### config.mk
export PLATFORM = ihp-sg13g2
export DESIGN_NAME = id_stage_param
export DESIGN_NICKNAME = d
export VERILOG_FILES = /design/src/rtl/id_stage_param.sv
export SDC_FILE = /design/constraint.sdc
export NUM_CORES = 1
export LEC_CHECK = 0
export ABC_CLOCK_PERIOD_IN_PS = 3100
export BUFFER_PORTS_ARGS = -buffer_cell sg13g2_buf_4
export CAP_MARGIN = 5
export CORE_MARGIN = 25
export CORE_UTILIZATION = 45
export CTS_CLUSTER_DIAMETER = 40
export DETAILED_ROUTE_END_ITERATION = 12
export GPL_TIMING_DRIVEN = 0
export PLACE_DENSITY = 0.72
export SLEW_MARGIN = 25
export SYNTH_ARGS = -nofsm -noshare
export SYNTH_HDL_FRONTEND = slang
export SYNTH_SLANG_ARGS = --single-unit
### constraint.sdc
create_clock -name clk -period 3.1 [get_ports clk]
set_input_delay 0.155 -clock clk [delete_from_list [all_inputs] [get_ports clk]]
set_output_delay 0.155 -clock clk [all_outputs]
set_load 0.1 [all_outputs]
### src/rtl/id_stage_param.sv
// Decode stage: register file with write-through bypass, immediate extension, operand forwarding, branch compare.
// One cycle to the ID/EX register; stall holds the entry, flush turns it into a bubble.
module id_stage_param #(
  parameter int DATA_W   = 16,
  parameter int NUM_FWD  = 3,
  parameter int LINK_REG = 7,
  parameter int SEL_W    = 3
) (
  input  logic                      clk,
  input  logic                      reset,
  input  logic                      stall,
  input  logic                      flush,
  input  logic                      in_valid,
  input  logic [15:0]               instruction,
  input  logic [DATA_W-1:0]         npc,
  input  logic [4:0]                ctrl,
  input  logic [SEL_W-1:0]          fwd_sel_a,
  input  logic [SEL_W-1:0]          fwd_sel_b,
  input  logic [NUM_FWD*DATA_W-1:0] fwd_data,
  input  logic                      wb_en,
  input  logic [2:0]                wb_rd,
  input  logic [DATA_W-1:0]         wb_data,
  output logic                      out_valid,
  output logic [DATA_W-1:0]         a,
  output logic [DATA_W-1:0]         b,
  output logic [2:0]                rd_out,
  output logic [DATA_W-1:0]         imm_out,
  output logic [DATA_W-1:0]         pc_out,
  output logic [DATA_W-1:0]         i_target,
  output logic [DATA_W-1:0]         j_target,
  output logic [DATA_W-1:0]         ret_addr,
  output logic                      gt,
  output logic                      lt,
  output logic                      eq
);

  logic [2:0]  rd, rs1, rs2, rs_a, rs_b, rd_next, link_addr;
  logic [7:0]  imm8;
  logic [11:0] jimm;
  logic        src1_zero, src2_rs2, rd_link, ext_signed, ext_high;
  logic        unused_ins;

  assign rd   = instruction[11:9];
  assign rs1  = instruction[8:6];
  assign rs2  = instruction[5:3];
  assign imm8 = instruction[7:0];
  assign jimm = instruction[11:0];
  assign unused_ins = ^instruction[15:12];
  assign {src1_zero, src2_rs2, rd_link, ext_signed, ext_high} = ctrl;

  assign rs_a      = src1_zero ? 3'd0 : rs1;
  assign rs_b      = src2_rs2 ? rs2 : rd;
  assign link_addr = 3'(LINK_REG);
  assign rd_next   = rd_link ? link_addr : rd;

  logic [DATA_W-1:0] regs [8];
  logic [DATA_W-1:0] rf_a, rf_b, rf_link;

  // Same-cycle writeback is visible to all reads, so WB->ID needs no stall.
  always_comb begin
    rf_a    = '0;
    rf_b    = '0;
    rf_link = '0;
    if (rs_a != 3'd0)
      rf_a = (wb_en && wb_rd == rs_a) ? wb_data : regs[rs_a];
    if (rs_b != 3'd0)
      rf_b = (wb_en && wb_rd == rs_b) ? wb_data : regs[rs_b];
    if (link_addr != 3'd0)
      rf_link = (wb_en && wb_rd == link_addr) ? wb_data : regs[link_addr];
  end

  assign ret_addr = rf_link;

  always_ff @(posedge clk) begin
    if (reset) begin
      for (int i = 0; i < 8; i++) regs[i] <= '0;
    end else if (wb_en && wb_rd != 3'd0) begin
      regs[wb_rd] <= wb_data;
    end
  end

  // Selects beyond NUM_FWD fall back to the register file.
  logic [DATA_W-1:0] op_a, op_b;
  always_comb begin
    op_a = rf_a;
    op_b = rf_b;
    for (int k = 1; k <= NUM_FWD; k++) begin
      if (fwd_sel_a == SEL_W'(k)) op_a = fwd_data[(k-1)*DATA_W +: DATA_W];
      if (fwd_sel_b == SEL_W'(k)) op_b = fwd_data[(k-1)*DATA_W +: DATA_W];
    end
  end

  // In both placements the sign bit of the 16-bit base is imm8[7].
  logic [15:0]       base16, sx16;
  logic [DATA_W-1:0] imm_ext;
  always_comb begin
    base16  = ext_high ? {imm8, 8'h00} : {8'h00, imm8};
    sx16    = ext_high ? base16 : {{8{imm8[7]}}, imm8};
    imm_ext = '0;
    imm_ext[15:0] = ext_signed ? sx16 : base16;
    for (int i = 16; i < DATA_W; i++) imm_ext[i] = ext_signed & imm8[7];
  end

  logic cmp_gt, cmp_lt, cmp_eq;
  assign cmp_gt = $signed(op_a) > $signed(op_b);
  assign cmp_lt = $signed(op_a) < $signed(op_b);
  assign cmp_eq = op_a == op_b;

  always_ff @(posedge clk) begin
    if (reset) begin
      out_valid <= 1'b0;
      a         <= '0;
      b         <= '0;
      rd_out    <= '0;
      imm_out   <= '0;
      pc_out    <= '0;
      i_target  <= '0;
      j_target  <= '0;
      gt        <= 1'b0;
      lt        <= 1'b0;
      eq        <= 1'b0;
    end else if (flush) begin
      out_valid <= 1'b0;
      rd_out    <= '0;
    end else if (!stall) begin
      out_valid <= in_valid;
      a         <= op_a;
      b         <= op_b;
      rd_out    <= rd_next;
      imm_out   <= imm_ext;
      pc_out    <= npc;
      i_target  <= npc + imm_ext;
      j_target  <= {npc[DATA_W-1:12], jimm};
      gt        <= cmp_gt;
      lt        <= cmp_lt;
      eq        <= cmp_eq;
    end
  end

endmodule
==> impl_metrics.py, run 1 <==
metrics = {
    "cts": {
        "cts_buffers": 56,
        "clockBufferDepth": 3,
        "path_clk_slew_ns": 0.02,
        "root_buffer": "buf_8",
        "cts.sinks": 211,
        "cts_max_level": 3,
        "clock_latency_ns": 0.33,
        "post-cts-setup-buffers": 0,
        "cts_tree": "built",
    },
    "timing": {
        "max_freq_mhz": 328,
        "period_share_pct": 98.3,
        "slew_headroom_pct": 80.1,
        "slew_violations": 0,
        "hold_viol_final": 0,
        "fin_crit_ns": 3.05,
        "timing.final.ws_setup_ns": 0.0522,
        "drv_fanout": 0,
        "setup_viol": 0,
        "skew_ns": 0.0185,
        "worstMarginPinSlew_ns": 0.499,
        "rsz0062_at_grt": "false",
    },
    "yosys": {
        "synth_area_per_cell_um2": 15.1,
        "synth_top_area_cell": "dfrbpq_1",
        "yosysWarnings": 1,
        "synth.top_cell.area_share_pct": 40.1,
        "netlist-cell-type-count": 36,
        "ys_seq_area_share_pct": 40.1,
        "synth-seq-cells": 211,
        "syn_inst": 1705,
        "syn-cell-area_um2": 25800,
        "synthTopCellsByArea": "dfrbpq_1, mux2_1, nand2_1, mux4_1, a21oi_1",
    },
    "setup_path": {
        "cp_max_fo": 8,
        "worstPathArrival_ns": 3.24,
        "critPathLaunchType": "primary input",
        "required_ns": 3.29,
        "critPathCaptureType": "flop",
        "worstSetupPathType": "primary input to flop",
    },
    "power_and_ir_drop": {
        "vdd_drop_max_v": 0.00750,
        "power_leakage_nw": 1610,
        "power_density_nw_per_um2": 266,
    },
    "drt": {
        "antenna_left": 0,
        "wl_per_cell_um": 36.0,
        "metal2Wirelength_um": 39300,
        "dr_wl_metal3_um": 35700,
        "drc": 0,
        "firstDrtPassIters": 5,
        "routed_wl_um": 83600,
        "viasPerCell": 6.40,
        "drt-initial-drc-count": 1218,
        "num_vias": 14876,
        "dr_wl_metal4_um": 8290,
    },
    "final_layout": {
        "final_common_cell": "buf_1",
        "antenna_cells": 0,
        "drive_gt1_share_pct": 13.7,
        "nets": 2404,
        "syn2layout_area_growth_pct": 31.1,
        "mostFrequentLayoutCells": "buf_1, nand2_1, dfrbpq_1, tiehi, buf_4",
        "fin_util_pct": 60.4,
    },
    "placed_design": {
        "place_ws_ns": -0.362,
        "gp_congestion": 0.590,
        "portBuffers": 179,
        "dpl.hpwl_um": 69100,
    },
    "floorplanning": {
        "placementRows": 62,
        "start_util_pct": 46.1,
        "die_h_um": 289,
        "coreArea_um2": 55900,
        "dieArea_um2": 83700,
        "n_tap_cell": 0,
        "die_w_um": 289,
        "io_pins": 235,
    },
    "status": {
        "status": "completed",
    },
    "run": {
        "maxCapViolations": 0,
    },
    "global_route": {
        "grt_start_max_net_pins": 9,
        "grt_overflow": 0,
        "antenna_found_initial": 0,
        "gr-usage-all-layers_pct": 12.7,
        "grt_pass1_vias": 14461,
        "grt_pass1_wl_um": 119000,
    },
    "min_path": {
        "min_path_type": "primary input to flop",
    },
}
state kept, by name, summed over array words and instances (netlist names):
signal     cells
b             16
a             16
imm_out       16
regs         112
out_valid      1
rd_out         3
eq             1
gt             1
i_target      16
j_target      12
lt             1
pc_out        16
through the flow:
| step | cells | hold slack (ns) | setup TNS (ns) | area, µm² | total power [mW] |
|---|---|---|---|---|---|
| after floorplan | 1915 | 0.261 | 0 | 27300 | 4.70 |
| after global placement | 2094 | 0.286 | 0 | 29900 | 5.04 |
| after global routing | 2324 | 0.00951 | 0 | 33800 | 9.18 |
| final | 2324 | 0.0300 | 0 | 33800 | 8.99 |
| after CTS | 2324 | 0.00704 | 0 | 33800 | 8.95 |
| after detailed placement | 2224 | 0.293 | -0.995 | 30800 | 5.12 |
metal layers:
layer	GRT usage [%]	vias up	part of all wire (%)
Metal1	-	6987	-
Metal2	30.2	6931	47
Metal3	19.6	916	43
Metal4	2.15	42	9.9
Metal5	0	-	0.49
logic make-up (layout without fill, tap and decap cells):
logic type / count (synthesis) / count (layout) / share of synthesized area, %
AND/OR/NAND/NOR: 741 / 741 / 24.2
AO/OA/AOI/OAI: 339 / 339 / 13.2
buffers and inverters: 224 / 633 / 7.17
flip-flops: 211 / 211 / 40.1
multiplexers: 150 / 150 / 13.0
XOR/XNOR: 39 / 39 / 2.20
other: 1 / 211 / 0.0282
cells in the mapped netlist, drive strengths merged:
library cell and count:
a21o 29, a21oi 130, a221oi 32, a22oi 29, and2 43, and3 15, and4 2, buf 204
dfrbpq 211, inv 20, mux2 118, mux4 32, nand2 228, nand2b 101, nand3 15, nand3b 12
nand4 12, nor2 161, nor2b 58, nor3 52, nor4 11, o21ai 119, or2 20, or3 6
or4 5, tiehi 1, xnor2 25, xor2 14
final timing paths:
kind	startpoint	endpoint	slack, ns	depth (start not counted)
setup / recovery	instruction[6]	gt$_SDFFE_PP0P_	0.05	15
hold / removal	npc[5]	pc_out[5]$_SDFFE_PP0P_	0.03	3
setup reg to reg	regs[6][8]$_SDFFCE_PN0P_	lt$_SDFFE_PP0P_	0.94	12
hold reg to reg	pc_out[11]$_SDFFE_PP0P_	pc_out[11]$_SDFFE_PP0P_	0.30	2
critical path, cell delays in order:
cell and delay, ns:
buf_2 0.10, buf_2 0.16, buf_1 0.42, buf_1 0.30, buf_1 0.38, mux4_1 0.35, a21o_1 0.16, a221oi_1 0.15
a21oi_1 0.14, xnor2_1 0.17, or4_1 0.23, nor4_2 0.24, nor2_1 0.09, o21ai_1 0.11, a21oi_1 0.08
timing repair:
item / 4_1_cts / 5_1_grt
hold buffers: 6 / 0
setup endpoints to repair: 2 / 3
pin swaps: 0 / 0
gates resized for setup: 2 / 4
hold endpoints to repair: 6 / 0
power breakdown:
group	internal, mW	switching, mW
Combinational	0.475	0.806
Clock	2.71	1.15
Sequential	3.80	0.0423
cell type report:
cell class / count / area, µm²
tie cells: 211 / 1530
inverters: 20 / 109
clock inverters: 29 / 218
plain buffers: 204 / 1740
flip-flops and latches: 211 / 10300
clock buffers: 65 / 2600
fillers: 2941 / 22100
multi-input cells: 1269 / 13600
repair buffers: 315 / 3650
No activity file was read; power rests on OpenSTA's default activity.
==> run 2: changes to the inputs <==
- CTS_BUF_LIST: not set -> sg13g2_buf_16
- SKIP_LAST_GASP: not set -> 1
==> impl_metrics.py, run 2 (synthesis results as in run 1) <==
metrics = {
    "setup_path": {
        "cp_max_fo": 8,
        "required_ns": 3.25,
        "worstPathArrival_ns": 3.17,
        "r2r_cells": 12,
        "critPathLaunchType": "primary input",
        "critPathCaptureType": "flop",
        "worstSetupPathType": "primary input to flop",
    },
    "drt": {
        "firstDrtPassIters": 5,
        "drc": 0,
        "dr_wl_metal4_um": 8160,
        "metal2Wirelength_um": 39300,
        "antenna_left": 0,
        "viasPerCell": 6.37,
        "wl_per_cell_um": 36.0,
        "routed_wl_um": 83500,
        "dr_wl_metal3_um": 35700,
        "num_vias": 14761,
        "drt-initial-drc-count": 1221,
    },
    "min_path": {
        "min_path_type": "primary input to flop",
        "holdPathStages": 3,
    },
    "placed_design": {
        "portBuffers": 179,
        "place_ws_ns": -0.362,
        "gp_congestion": 0.590,
        "place_area_um2": 30800,
        "dpl.hpwl_um": 69100,
    },
    "floorplanning": {
        "n_tap_cell": 0,
        "die_w_um": 289,
        "coreArea_um2": 55900,
        "placementRows": 62,
        "io_pins": 235,
        "start_util_pct": 46.1,
        "dieArea_um2": 83700,
        "die_h_um": 289,
    },
    "timing": {
        "drv_fanout": 0,
        "max_freq_mhz": 331,
        "slew_violations": 0,
        "setup_viol": 0,
        "timing.final.ws_setup_ns": 0.0789,
        "worstMarginPinSlew_ns": 0.481,
        "skew_ns": 0.0161,
        "fin_crit_ns": 3.02,
        "rsz0062_at_grt": "false",
        "slew_headroom_pct": 80.8,
        "fin_setup_tns_ns": 0,
        "period_share_pct": 97.5,
        "holdWs_ns": 0.0696,
        "hold_viol_final": 0,
    },
    "final_layout": {
        "drive_gt1_share_pct": 13.9,
        "largest_reg_flops": 112,
        "syn2layout_area_growth_pct": 31.1,
        "mostFrequentLayoutCells": "buf_1, nand2_1, dfrbpq_1, tiehi, buf_4",
        "antenna_cells": 0,
        "n_fill_cell": 2946,
        "final_common_cell": "buf_1",
        "top_register": "regs",
        "nets": 2398,
        "design_area_um2": 33800,
    },
    "cts": {
        "clock_latency_ns": 0.27,
        "cts_tree": "built",
        "cts.sinks": 211,
        "post-cts-setup-buffers": 0,
        "cts_buffers": 56,
        "cts_max_level": 3,
        "clockBufferDepth": 3,
        "path_clk_slew_ns": 0.02,
        "root_buffer": "buf_16",
    },
    "global_route": {
        "gr-usage-all-layers_pct": 12.6,
        "antenna_found_initial": 0,
        "grt_overflow": 0,
        "grt_start_max_net_pins": 9,
        "grt_pass1_vias": 14472,
        "grt_pass1_wl_um": 119000,
    },
    "power_and_ir_drop": {
        "vdd_drop_max_v": 0.00752,
        "power_leakage_nw": 1610,
        "power_density_nw_per_um2": 269,
    },
    "run": {
        "maxCapViolations": 0,
    },
    "status": {
        "status": "completed",
    },
}
## run 2: final timing paths
| check | from | to | slack (ns) |
|---|---|---|---|
| worst max-delay path | instruction[4] | lt$_SDFFE_PP0P_ | 0.08 |
| worst min-delay path | npc[10] | pc_out[10]$_SDFFE_PP0P_ | 0.07 |
| worst max register to register | regs[6][8]$_SDFFCE_PN0P_ | lt$_SDFFE_PP0P_ | 0.95 |
| worst min register to register | pc_out[9]$_SDFFE_PP0P_ | pc_out[9]$_SDFFE_PP0P_ | 0.30 |
## run 2: layout make-up
cell class | count | area (µm²) | share of cell area [%]
clock inverters | 36 | 294 | 0.870
multi-input cells | 1269 | 13600 | 40.2
repair buffers | 309 | 3550 | 10.5
clock buffers | 58 | 2630 | 7.78
inverters | 20 | 109 | 0.322
plain buffers | 204 | 1740 | 5.15
tie cells | 211 | 1530 | 4.53
flip-flops and latches | 211 | 10300 | 30.6
## run 2: worst max-delay path, cell delays in order
cell and delay, ns:
buf_4 0.08, buf_1 0.21, mux2_1 0.16, buf_4 0.12
buf_2 0.20, buf_4 0.18, buf_2 0.20, mux4_1 0.27
nand2_1 0.05, nand4_1 0.15, o21ai_1 0.17, a221oi_1 0.14
buf_1 0.17, a21o_1 0.15, a221oi_1 0.10, a221oi_1 0.12
o21ai_1 0.17, a21o_1 0.19, a21o_1 0.12, o21ai_1 0.06
## run 2: where the power goes
group	switching (mW)	internal [mW]
clock	1.19	2.79
sequential	0.0425	3.81
combinational	0.805	0.471
## run 2: metal layers
layer	up-vias	share of wire (%)	GRT usage [%]
Metal1	6981	-	-
Metal3	906	43	19.6
Metal5	-	0.36	0
Metal2	6843	47	30.0
Metal4	31	9.8	2.19
## run 2: stage by stage
stage / util, % / power (mW) / std cells
after floorplan: - / 4.70 / 1915
after global placement: 53.5 / 5.04 / 2094
after detailed placement: 55.2 / 5.12 / 2224
after CTS: 60.4 / 9.06 / 2318
after global routing: 60.4 / 9.30 / 2318
final: 60.4 / 9.10 / 2318
## run 2: what timing repair did
| item | CTS | global route |
|---|---|---|
| resized for setup | 2 | 8 |
| setup endpoints to repair | 2 | 3 |
| hold buffers | 0 | 0 |
==> run 3: changes to the inputs <==
- CTS_BUF_LIST: sg13g2_buf_16 -> not set
- MAX_ROUTING_LAYER: not set -> Metal4
==> impl_metrics.py, run 3 (synthesis results as in run 1) <==
metrics = {
    "status": {
        "status": "completed",
    },
    "drt": {
        "metal2Wirelength_um": 39600,
        "wl_per_cell_um": 36.0,
        "dr_wl_metal3_um": 36100,
        "firstDrtPassIters": 5,
        "drc": 0,
        "dr_wl_metal4_um": 7960,
        "drt-initial-drc-count": 1270,
        "num_vias": 14791,
        "antenna_left": 0,
        "viasPerCell": 6.36,
        "routed_wl_um": 83700,
    },
    "final_layout": {
        "final_common_cell": "buf_1",
        "nets": 2404,
        "largest_reg_flops": 112,
        "antenna_cells": 0,
        "multi_input_area_um2": 13600,
        "top_register": "regs",
        "seq_area_um2": 10300,
        "mostFrequentLayoutCells": "buf_1, nand2_1, dfrbpq_1, tiehi, buf_4",
        "drive_gt1_share_pct": 13.7,
        "design_area_um2": 33800,
        "n_fill_cell": 2941,
        "syn2layout_area_growth_pct": 31.0,
    },
    "floorplanning": {
        "n_tap_cell": 0,
        "die_w_um": 289,
        "placementRows": 62,
        "coreArea_um2": 55900,
        "dieArea_um2": 83700,
        "start_util_pct": 46.1,
        "die_h_um": 289,
        "io_pins": 235,
    },
    "setup_path": {
        "worstSetupPathType": "primary input to flop",
        "crit_start": "instruction[6]",
        "critical_path.reg2reg.startpoint": "regs[6][8]$_SDFFCE_PN0P_",
        "required_ns": 3.30,
        "critPathCaptureType": "flop",
        "reg2reg_to": "lt$_SDFFE_PP0P_",
        "critPathLaunchType": "primary input",
        "cp_max_fo": 8,
        "critPathCapture": "gt$_SDFFE_PP0P_",
        "worstPathArrival_ns": 3.22,
        "reg2reg_slack_ns": 0.93,
        "r2r_cells": 12,
    },
    "global_route": {
        "gr-usage-all-layers_pct": 17.5,
        "antenna_found_initial": 0,
        "grt_pass1_wl_um": 120000,
        "grt_start_max_net_pins": 9,
        "grt_overflow": 0,
        "grt_pass1_vias": 14538,
    },
    "timing": {
        "worstMarginPinSlew_ns": 0.468,
        "slew_violations": 0,
        "skew_ns": 0.0166,
        "drv_fanout": 0,
        "setup_viol": 0,
        "period_share_pct": 97.5,
        "max_freq_mhz": 331,
        "rsz0062_at_grt": "true",
        "fin_crit_ns": 3.02,
        "hold_viol_final": 0,
        "holdWs_ns": 0.0247,
        "slew_headroom_pct": 81.3,
        "fin_setup_tns_ns": 0,
    },
    "cts": {
        "root_buffer": "buf_8",
        "cts_max_level": 3,
        "clock_latency_ns": 0.33,
        "cts_tree": "built",
        "clockBufferDepth": 3,
        "cts_buffers": 56,
        "path_clk_slew_ns": 0.02,
        "cts.sinks": 211,
    },
    "placed_design": {
        "gp_congestion": 0.740,
        "place_area_um2": 30800,
        "portBuffers": 179,
        "dpl.hpwl_um": 69100,
    },
    "power_and_ir_drop": {
        "p_comb_share_pct": 14.3,
        "p_int_mw": 6.98,
        "power_density_nw_per_um2": 266,
        "switchingPower_mw": 2.00,
        "seq_power_share_pct": 42.8,
        "sw_frac_of_total_pct": 22.3,
        "vdd_drop_max_v": 0.00751,
        "power_leakage_nw": 1610,
        "power.share.clock_pct": 42.9,
    },
    "run": {
        "maxCapViolations": 0,
    },
    "min_path": {
        "min_path_type": "primary input to flop",
        "holdPathStages": 3,
    },
}
-- run 3: timing repair --
item / 4_1_cts / 5_1_grt
hold buffers: 6 / 0
cloned: 0 / 0
setup buffers: 0 / 0
hold endpoints to repair: 6 / 0
gates resized for setup: 2 / 3
endpoints found under the setup margin: 2 / 3
-- run 3: area by class of cell --
| cell class | instances | share of cell area (%) |
|---|---|---|
| inverters | 20 | 0.322 |
| plain buffers | 204 | 5.15 |
| repair buffers | 315 | 10.8 |
| flip-flops and latches | 211 | 30.6 |
| tie cells | 211 | 4.53 |
| clock buffers | 65 | 7.70 |
| clock inverters | 29 | 0.645 |
| multi-input cells | 1269 | 40.2 |
-- run 3: critical path, stage by stage --
cell      delay (ns)
buf_2           0.10
buf_2           0.16
buf_1           0.40
buf_1           0.29
buf_1           0.41
mux4_1          0.36
a21o_1          0.17
a221oi_1        0.15
a21oi_1         0.14
xnor2_1         0.16
or4_1           0.23
nor4_2          0.23
nor2_1          0.08
o21ai_1         0.11
a21oi_1         0.08
-- run 3: how the worst min path moves through the flow --
| stage | startpoint | to | slack (ns) |
|---|---|---|---|
| floorplan | npc[0] | pc_out[0]$_SDFFE_PP0P_ | 0.26 |
| global placement | imm_out[1]$_SDFFE_PP0P_ | imm_out[1]$_SDFFE_PP0P_ | 0.29 |
| detailed placement | i_target[8]$_SDFFE_PP0P_ | i_target[8]$_SDFFE_PP0P_ | 0.29 |
| CTS | npc[5] | pc_out[5]$_SDFFE_PP0P_ | 0.007 |
| global route | npc[0] | pc_out[0]$_SDFFE_PP0P_ | 0.01 |
| finish | npc[5] | pc_out[5]$_SDFFE_PP0P_ | 0.02 |
-- run 3: routing by layer --
layer | up-vias | global-route usage (%) | part of all wire, %
Metal1 | 6991 | - | -
Metal2 | 6905 | 30.2 | 47
Metal3 | 895 | 19.6 | 43
Metal4 | 0 | 2.09 | 9.5
Metal5 | - | - | 0
-- run 3: power groups by stage --
stage	combinational (mW)	clock (mW)	sequential (mW)
global route	1.35	3.97	3.85
floorplan	0.643	0	4.06
CTS	1.26	3.85	3.85
global placement	1.17	0	3.87
detailed placement	1.25	0	3.87
finish	1.28	3.86	3.85
-- run 3: per-stage QoR --
step                worst slack, ns  power [mW]  utilization [%]  instances
CTS                          0.0280        8.95             60.4       2324
finish                       0.0780        8.99             60.4       2324
floorplan                     0.883        4.70                -       1915
global route                -0.0289        9.18             60.4       2324
global placement              0.321        5.04             53.5       2094
detailed placement           -0.362        5.12             55.2       2224
